[src/rtl/qc_shift_pkg.sv]
// Shared helpers for the variable-Z circular shifter: level/stage counts and a
// bit-indexed reference rotate for MAXZ up to 64.
package qc_shift_pkg;

  function automatic int sw_of(input int maxz);
    return (maxz <= 2) ? 1 : $clog2(maxz);
  endfunction

  function automatic int nst_of(input int sw, input int lps);
    return (sw + lps - 1) / lps;
  endfunction

  // Bit-by-bit definition of the rotate; illegal z/s give zero.
  function automatic logic [63:0] ref_rot(input logic [63:0] d, input int z,
                                          input int s, input logic left);
    logic [63:0] r;
    int idx;
    r = '0;
    if (z < 1 || z > 64 || s < 0 || s >= z) return r;
    for (int i = 0; i < z; i++) begin
      idx = left ? (i - s + z) % z : (i + s) % z;
      r[i] = d[idx];
    end
    return r;
  endfunction

endpackage

[src/rtl/qc_shift_stage.sv]
// One pipeline slot of the barrel: applies up to NLEV log-shifter levels,
// starting at level FIRST, to both rotate operands and registers the result.
module qc_shift_stage
  import qc_shift_pkg::*;
#(
  parameter int MAXZ  = 16,
  parameter int FIRST = 0,
  parameter int NLEV  = 2,
  parameter type stage_t = logic,
  localparam int SW = sw_of(MAXZ)
) (
  input  logic   CLK,
  input  logic   rst,
  input  logic   adv,
  input  stage_t d_i,
  output stage_t q_o
);

  // The last stage may own fewer than NLEV levels.
  localparam int NV = (SW - FIRST < NLEV) ? (SW - FIRST) : NLEV;

  stage_t cur;

  always_comb begin
    cur = d_i;
    for (int k = 0; k < NV; k++) begin
      if (cur.rs[FIRST+k]) cur.dr = cur.dr >> (1 << (FIRST + k));
      if (cur.ls[FIRST+k]) cur.dl = cur.dl << (1 << (FIRST + k));
    end
  end

  always_ff @(posedge CLK) begin
    if (rst)      q_o <= '0;
    else if (adv) q_o <= cur;
  end

endmodule

[src/rtl/qc_varz_shifter.sv]
// Pipelined variable-Z circular shifter with valid/ready and a tag sideband.
// Left rotation (in_dir port) exists only when QCSHIFT_DIR_EN is defined.
module qc_varz_shifter
  import qc_shift_pkg::*;
#(
  parameter int MAXZ             = 16,
  parameter int LEVELS_PER_STAGE = 2,
  parameter int TAGW             = 8,
  localparam int SW = sw_of(MAXZ)
) (
  input  logic            CLK,
  input  logic            rst,
  input  logic            in_valid,
  output logic            in_ready,
  input  logic [MAXZ-1:0] in_data,
  input  logic [SW:0]     in_z,
  input  logic [SW-1:0]   in_shift,
  input  logic [TAGW-1:0] in_tag,
`ifdef QCSHIFT_DIR_EN
  input  logic            in_dir,
`endif
  output logic            out_valid,
  input  logic            out_ready,
  output logic [MAXZ-1:0] out_data,
  output logic [TAGW-1:0] out_tag,
  output logic            out_err
);

  localparam int NST = nst_of(SW, LEVELS_PER_STAGE);
  localparam logic [SW:0] ZMAX = (SW+1)'(MAXZ);

  // dr carries d >> s, dl carries d << (z - s); both are OR-ed at the end.
  typedef struct packed {
    logic [MAXZ-1:0] dr;
    logic [MAXZ-1:0] dl;
    logic [MAXZ-1:0] mask;
    logic [SW:0]     z;
    logic [SW-1:0]   rs;
    logic [SW-1:0]   ls;
    logic [TAGW-1:0] tag;
    logic            err;
    logic            dir;
  } stage_t;

  logic            adv;
  logic [NST:0]    vld_pipe;
  logic            dir_c;
  logic            err_c;
  logic [SW-1:0]   s_eff;
  logic [MAXZ-1:0] mask_c;
  logic [MAXZ-1:0] d_c;
  stage_t          in_p;
  stage_t          in_q;
  stage_t          chain [0:NST];
  stage_t          last;

  assign adv      = ~out_valid | out_ready;
  assign in_ready = adv;

`ifdef QCSHIFT_DIR_EN
  assign dir_c = in_dir;
`else
  assign dir_c = 1'b0;
`endif

  always_comb begin
    err_c = (in_z == '0) || (in_z > ZMAX) || ({1'b0, in_shift} >= in_z);
    for (int i = 0; i < MAXZ; i++) mask_c[i] = ((SW+1)'(i) < in_z);
    d_c = in_data & mask_c;
`ifdef QCSHIFT_DIR_EN
    // Left by s equals right by (z - s) mod z.
    s_eff = (dir_c && in_shift != '0) ? SW'(in_z - {1'b0, in_shift}) : in_shift;
`else
    s_eff = in_shift;
`endif
    in_p      = '0;
    in_p.mask = mask_c;
    in_p.z    = in_z;
    in_p.rs   = s_eff;
    in_p.tag  = in_tag;
    in_p.dir  = dir_c;
    in_p.err  = err_c & in_valid;
    if (!err_c) begin
      in_p.dr = d_c;
      // s = 0 would need a shift by z; the left operand is simply empty then.
      if (s_eff != '0) begin
        in_p.dl = d_c;
        in_p.ls = SW'(in_z - {1'b0, s_eff});
      end
    end
  end

  always_ff @(posedge CLK) begin
    if (rst) begin
      vld_pipe <= '0;
      in_q     <= '0;
    end else if (adv) begin
      vld_pipe <= {vld_pipe[NST-1:0], in_valid};
      in_q     <= in_p;
    end
  end

  assign chain[0] = in_q;

  for (genvar g = 0; g < NST; g++) begin : g_stg
    qc_shift_stage #(
      .MAXZ   (MAXZ),
      .FIRST  (g * LEVELS_PER_STAGE),
      .NLEV   (LEVELS_PER_STAGE),
      .stage_t(stage_t)
    ) u_stg (
      .CLK (CLK),
      .rst (rst),
      .adv (adv),
      .d_i (chain[g]),
      .q_o (chain[g+1])
    );
  end

  assign last      = chain[NST];
  assign out_valid = vld_pipe[NST];
  assign out_data  = last.err ? '0 : ((last.dr | last.dl) & last.mask);
  assign out_tag   = last.tag;
  assign out_err   = last.err;

  logic unused_fields;
  assign unused_fields = ^{last.z, last.rs, last.ls, last.dir};

endmodule

[config.mk]
export PLATFORM = asap7
export DESIGN_NAME = qc_varz_shifter
export DESIGN_NICKNAME = d
export VERILOG_FILES = /design/src/rtl/qc_shift_pkg.sv /design/src/rtl/qc_shift_stage.sv /design/src/rtl/qc_varz_shifter.sv
export SDC_FILE = /design/constraint.sdc
export NUM_CORES = 1
export LEC_CHECK = 0
export BUFFER_PORTS_ARGS = -buffer_cell BUFx2_ASAP7_75t_R
export CAP_MARGIN = 0
export CORE_UTILIZATION = 56
export CORNER = TC
export DETAILED_ROUTE_END_ITERATION = 12
export MAX_ROUTING_LAYER = M5
export PLACE_DENSITY = 0.79
export SLEW_MARGIN = 40
export SYNTH_ARGS = -nofsm -noshare
export SYNTH_HDL_FRONTEND = slang
export SYNTH_HIERARCHICAL = 1
export SYNTH_MINIMUM_KEEP_SIZE = 0
export SYNTH_SLANG_ARGS = --single-unit
[constraint.sdc]
# times in ps, capacitances in fF
create_clock -name CLK -period 330 [get_ports CLK]
set_input_delay 16.5 -clock CLK [delete_from_list [all_inputs] [get_ports CLK]]
set_output_delay 16.5 -clock CLK [all_outputs]
set_load 1 [all_outputs]
== Word level (Yosys, flattened, before mapping) ==
Index checks and enable logic that the tools add are counted.
Word-level totals
  bits in registers: 190
  input port bits: 37
  output and inout bits: 27
  logic and storage cells: 62
Cells by class
  $add $sub $neg: 1
  magnitude comparators: 18
  mux-type cells: 13
  bitwise gates (word level): 6
  reduce and logical (&&, ||, !) cells: 4
Operators by type and width (count)
  2-to-1 mux 16 bit: 10
  < comparator 4 x 5 -> 1 bit (first input constant): 8
  AND 16 bit: 2
  2-to-1 mux 32 bit: 1
  < comparator 3 x 5 -> 1 bit (first input constant): 4
  OR 16 bit: 1
  < comparator 1 x 5 -> 1 bit (first input constant): 2
  < comparator 2 x 5 -> 1 bit (first input constant): 2
  2-to-1 mux 4 bit: 2
  greater-or-equal comparator 4 x 5 -> 1 bit: 1
  greater-than comparator 5 bit (second input constant): 1
  zero test 5 bit: 1
  nonzero test 4 bit: 1
  subtractor 4 bit: 1
  logical OR 1 bit: 2
  AND 1 bit: 1
  inverter 1 bit: 1
  OR 1 bit: 1

== Longest topological paths before layout ==
Gate-level depths: netlist of the first run.
  depth in word-level cells: 4
  mapped depth: 9
  gate-level depth less buffers: 6

== Modules after synthesis ==
The synthesis of the first run kept the hierarchy.
Modules (own cells, without submodules)
  qc_shift_stage (g_stg[0].u_stg): times used 1, cells an instance 415, area each 50.272 sq um
  qc_shift_stage (g_stg[1].u_stg): times used 1, cells an instance 394, area each 49.266 sq um
  qc_varz_shifter: times used 1, cells an instance 381, area each 48.027 sq um

== Worst setup path before layout of the first run ==
Ideal clock, no wire load.
  path type: register to register
  start: reg vld_pipe[2]
  end: reg g_stg[1].u_stg/q_o[29] (netlist name)
  library setup time: 20.1 ps
  data arrival time: 306.9 ps
  required time: 309.9 ps
  path slack: 2.9 ps
  stages on the path, launching flop included: 10
  buffers on the path: 4
  period minus slack after synthesis: 327.1 ps
  path through: DFFHQNx1 NOR2x2 INVx2 BUFx2 BUFx2 BUFx3 INVx3 BUFx2 NAND2x1 OA211x2
Between the ends
  word-level cells in the longest chain between the ends: 2
Ends and longest elaborated chain
  start: declaration: line qc_varz_shifter.sv:46  | logic [NST:0] vld_pipe;
  start signal: assignment: line qc_varz_shifter.sv:98  | vld_pipe <= {vld_pipe[NST-1:0], in_valid};
  inverter 1 bit: line qc_varz_shifter.sv:57  | assign adv = ~out_valid | out_ready;
  OR 1 bit: line qc_varz_shifter.sv:57
  via in_ready: line qc_varz_shifter.sv:14  | output logic in_ready,
  end signal: assignment: line qc_shift_stage.sv:34  | else if (adv) q_o <= cur;
  end: declaration: line qc_shift_stage.sv:16  | output stage_t q_o
The timed path passes the listed nets, and every way through them passes these cells.
A chain may end at the register's enable or synchronous reset.

== Worst setup path in the final report of the first run ==
  start: reg vld_pipe[2]
  end: out in_ready
Between the ends
  word-level cells in the longest chain between the ends: 2
Ends and longest elaborated chain (line)
  inverter 1 bit: qc_varz_shifter.sv:57
  OR 1 bit: qc_varz_shifter.sv:57
  end: declaration: qc_varz_shifter.sv:14
No other way between the ends.

==> results of run 1 <==
[what timing repair did]
item                                    CTS  global route
hold buffers                             75             4
hold endpoints to repair                 55             5
endpoints found under the setup margin    0             0
[worst max-delay path: stages (launching register included)]
cell	delay, ps
DFFHQNx1	62
NOR2x2	19
INVx3	28
BUFx3	55
BUFx2	33
[metal layers]
metal / up-vias / share of wire / global-route usage
M6: 0 / 0 / -
M7: - / 0 / -
M4: 48 / 0.083 / 0.0206
M5: 0 / 0.021 / 0.0259
M3: 525 / 0.48 / 0.198
M2: 4962 / 0.42 / 0.265
M1: 3805 / - / -
[worst paths after layout]
path               start  cells past startpoint     endpoint
min          in_data[10]                      5   chain[207]
min reg2reg  vld_pipe[1]                      1  vld_pipe[2]
max          vld_pipe[2]                      4     in_ready
max reg2reg  vld_pipe[2]                      6   chain[191]
[layout make-up]
type / count / area, um^2 / share of cell area
Inverter: 214 / 9.64 / 0.0657
Clock inverter: 4 / 0.656 / 0.00447
Multi-Input combinational cell: 596 / 61.5 / 0.419
Tap cell: 112 / 3.27 / 0.0223
Sequential cell: 186 / 54.2 / 0.370
Clock buffer: 26 / 5.32 / 0.0363
Timing Repair Buffer: 159 / 12.1 / 0.0827
[sequential cells by signal, summed over array words and instances (netlist names)]
name             cells
chain               65
g_stg.u_stg/q_o    118
vld_pipe             3
[stage by stage]
step | std cells | hold WS (ps) | setup slack (ps) | power [mW] | utilization
detailed placement | 1188 | 46.5 | 55.4 | 0.928 | 0.582
global route | 1297 | 0.483 | 13.3 | 1.54 | 0.633
floorplan | 1081 | 13.7 | 2.94 | 0.906 | -
CTS | 1293 | 0.00917 | 25.0 | 1.51 | 0.632
global placement | 1188 | 46.2 | 57.4 | 0.927 | 0.582
finish | 1297 | 2.13 | 29.2 | 1.51 | 0.633
[power groups by stage]
stage / logic, mW / registers (mW) / clock network [mW]
after global routing: 0.204 / 0.729 / 0.610
final: 0.195 / 0.728 / 0.588
after global placement: 0.176 / 0.751 / 0
after floorplan: 0.157 / 0.749 / 0
after detailed placement: 0.177 / 0.751 / 0
after CTS: 0.192 / 0.729 / 0.590
==> impl_metrics.toml, run 1 <==
[run_status]
status = "completed"

[pwr]
p_sw_uw = 368
seqPwrFrac = 0.482
power_density_nw_per_um2 = 10300
vdd_drop_max_uv = 4760
combPwrFrac = 0.129
p_int_mw = 1.14
p_sw_frac = 0.243
p_leak_nw = 139
p_clk_frac = 0.389

[clock_network]
cts_max_path_buffers = 2
ctsResizeCount = 0
clock-sinks = 186
clkLatencyLatePin_ps = 86
htree_num_levels = 4
clk_pin_slew_ps = 19
cts_tree = "done"
cts_setup_buffers = 0
cts_buffers = 17
root_buffer = "BUFx4"

[detailed_routing]
dr.first_iter.drc_count = 356
wl_m2_mm = 1.08
wl_per_cell_um = 1.99
wl_m4_um = 214
drcViolationCount = 0
finalWirelength_mm = 2.58
first_pass_iters = 4
via_count = 9340
dr_wl_m3_mm = 1.24
ant_nets = 0
avgViaCountPerCell = 7.20

[placed_design]
hpwl_mm = 1.86
port_buffers = 63
dpl_cell_area_um2 = 135
place.gp.congestion = 0.597

[timing]
hold_viol_final = 0
fin_setup_tns_ps = 0
max_slew_margin = 0.460
clock.fmax_mhz = 3320
worst_slew_pin_slew_ps = 173
setup-violations-final = 0
rsz0062_at_grt = "no"
fin_skew_ps = 6.50
finalMaxSlewViolations = 0
finalCritPeriodShare = 0.912
period_needed_ps = 301

[global_route]
grt_pass1_vias = 8292
grt.total_usage = 0.135
grt_remaining_overflow = 0
grt_start_max_net_pins = 72
grt_first_pass_wirelength_mm = 4.11

[die]
core_area_um2 = 232
rows = 56
start_util = 0.572
fp.dieW_um = 17.4
die_area_um2 = 303
num_io_pins = 64
die_h_um = 17.4

[cells_and_area]
mostFrequentLayoutCell = "INVx1"
num_antenna_cells = 0
fin_area_um2 = 147
layout_common_cells = "INVx1, DFFHQNx1, BUFx2, OA211x2, AND2x2"
drive_above_1_share = 0.397
syn_to_final_growth_pct = 10.5
fillers = 1181
finalNetCount = 1213

[critical_path]
path_class = "reg2out"
critical_path.max_fanout = 28
cp.arrival_ps = 284
critPathCaptureType = "output port"
r2r_slack_ps = 35
startpoint_type = "flip-flop"
cp_data_required_time_ps = 314

[synth]
avgSynthCellArea_um2 = 0.123
synth_area_um2 = 133
syn_inst = 1082
yosys_warnings = 34

[run]
cap_violations = 0

[hold_path]
hp-class = "in2reg"
Power figures use the tool's default switching activity.
==> run 2, diff against run 1 <==
Settings changed: SETUP_SLACK_MARGIN set to 30.0.
==> impl_metrics.toml, run 2 (synthesis gave the netlist of run 1 again) <==
[run]
cap_violations = 0

[clock_network]
cts_buffers = 17
root_buffer = "BUFx4"
clkLatencyLatePin_ps = 86
clock-sinks = 186
htree_num_levels = 4
cts_tree = "done"
clk_pin_slew_ps = 19
cts_max_path_buffers = 2

[critical_path]
path_class = "reg2reg"
rr_startpoint = "vld_pipe[2]"
critical_path.max_fanout = 37
reg2reg_depth = 6
cp_data_required_time_ps = 401
startpoint_type = "flip-flop"
rr_endpoint = "g_stg[1].u_stg/q_o[65]"
cp.arrival_ps = 361
critPathCaptureType = "flip-flop"
r2r_slack_ps = 40

[hold_path]
min_from = "in_z[2]"
hp-class = "in2reg"
min_to = "chain[170]"
min_path_cells = 3

[timing]
fin_skew_ps = 6.31
hold_viol_final = 0
finalMaxSlewViolations = 0
timing.final.ws_setup_ps = 39.9
max_slew_margin = 0.564
fin_setup_tns_ps = 0
finalCritPeriodShare = 0.879
clock.fmax_mhz = 3450
worst_slew_pin_slew_ps = 139
rsz0062_at_grt = "no"
setup-violations-final = 0
period_needed_ps = 290

[cells_and_area]
mostFrequentLayoutCell = "INVx1"
layout_common_cells = "INVx1, DFFHQNx1, BUFx2, OA211x2, AND2x2"
drive_above_1_share = 0.398
syn_to_final_growth_pct = 10.2
largest_register_ffs = 118
num_antenna_cells = 0
regMostFlops = "g_stg.u_stg/q_o"
fin_area_um2 = 146
finalNetCount = 1213

[die]
start_util = 0.572
die_area_um2 = 303
rows = 56
num_io_pins = 64
fp.dieW_um = 17.4
die_h_um = 17.4
core_area_um2 = 232

[run_status]
status = "completed"

[detailed_routing]
finalWirelength_mm = 2.61
dr.first_iter.drc_count = 465
first_pass_iters = 6
drcViolationCount = 0
via_count = 9430
wl_per_cell_um = 2.01
avgViaCountPerCell = 7.27
ant_nets = 0

[placed_design]
dpl_cell_area_um2 = 135
place.gp.congestion = 0.609
place_ws_ps = 45.1
port_buffers = 63
hpwl_mm = 1.87

[pwr]
p_leak_nw = 138
power_density_nw_per_um2 = 9990
total_power_mw = 1.46
vdd_drop_max_uv = 3690

[global_route]
grt_first_pass_wirelength_mm = 4.10
grt.total_usage = 0.136
grt_pass1_vias = 8222
grt_remaining_overflow = 0
grt_start_max_net_pins = 72
-- run 2: changes by cell type in the layout (fill, tap and decap cells not counted), sizes merged --
cell	change
BUF	-5
INV	+5
CKINVDC	+1
-- run 2: worst max path at each step --
stage                          start                     end  depth (start not counted)
3_3_place_gp             vld_pipe[2]  g_stg[1].u_stg/q_o[65]                          6
6_report                 vld_pipe[2]  g_stg[1].u_stg/q_o[65]                          6
3_5_place_dp             vld_pipe[2]  g_stg[1].u_stg/q_o[45]                          6
4_1_cts        g_stg[1].u_stg/q_o[1]            out_data[12]                          4
2_1_floorplan            vld_pipe[2]  g_stg[0].u_stg/q_o[42]                          9
5_1_grt                  vld_pipe[2]  g_stg[1].u_stg/q_o[65]                          6
-- run 2: final cells by class --
cell class,instances,area [um^2]
fill,1175,85.5
multi-input combinational,596,61.5
tap,112,3.27
clock inverter,10,1.39
inverter,214,9.65
sequential,186,54.2
timing repair buffer,159,12.1
clock buffer,21,4.20
-- run 2: what timing repair did --
action                                  4_1_cts  5_1_grt
resized for setup                             0        1
endpoints found under the setup margin        0       16
endpoints found under the hold margin        54        3
hold buffers                                 78        3
setup buffers                                 0        0
-- run 2: per-layer routing --
layer	vias up	routed length, um	share of wire	track usage
M7	-	0	0	-
M6	0	0	0	-
M5	0	58	0.022	0.0240
M4	49	209	0.080	0.0227
M3	500	1240	0.47	0.195
M2	5075	1110	0.42	0.269
M1	3806	-	-	-
-- run 2: worst max-delay path: stages, from the launching register on --
cell	delay, ps
DFFHQNx1	64
NOR2x2	20
INVx3	27
BUFx3	63
NAND2x1	37
OAI22x1	22
AND2x2	25
-- run 2: report_power, final --
part	internal [mW]	leakage, nW	switching (mW)
Combinational	0.0912	88.7	0.104
Sequential	0.710	41.5	0.0183
Clock	0.280	7.44	0.259
Total	1.08	138	0.381
-- run 2: stage by stage --
step,hold WS [ps],util,cells
2_1_floorplan,13.7,-,1081
3_3_place_gp,45.8,0.581,1186
3_5_place_dp,45.8,0.581,1186
4_1_cts,0.0850,0.630,1295
5_1_grt,0.677,0.631,1298
6_report,3.39,0.631,1298
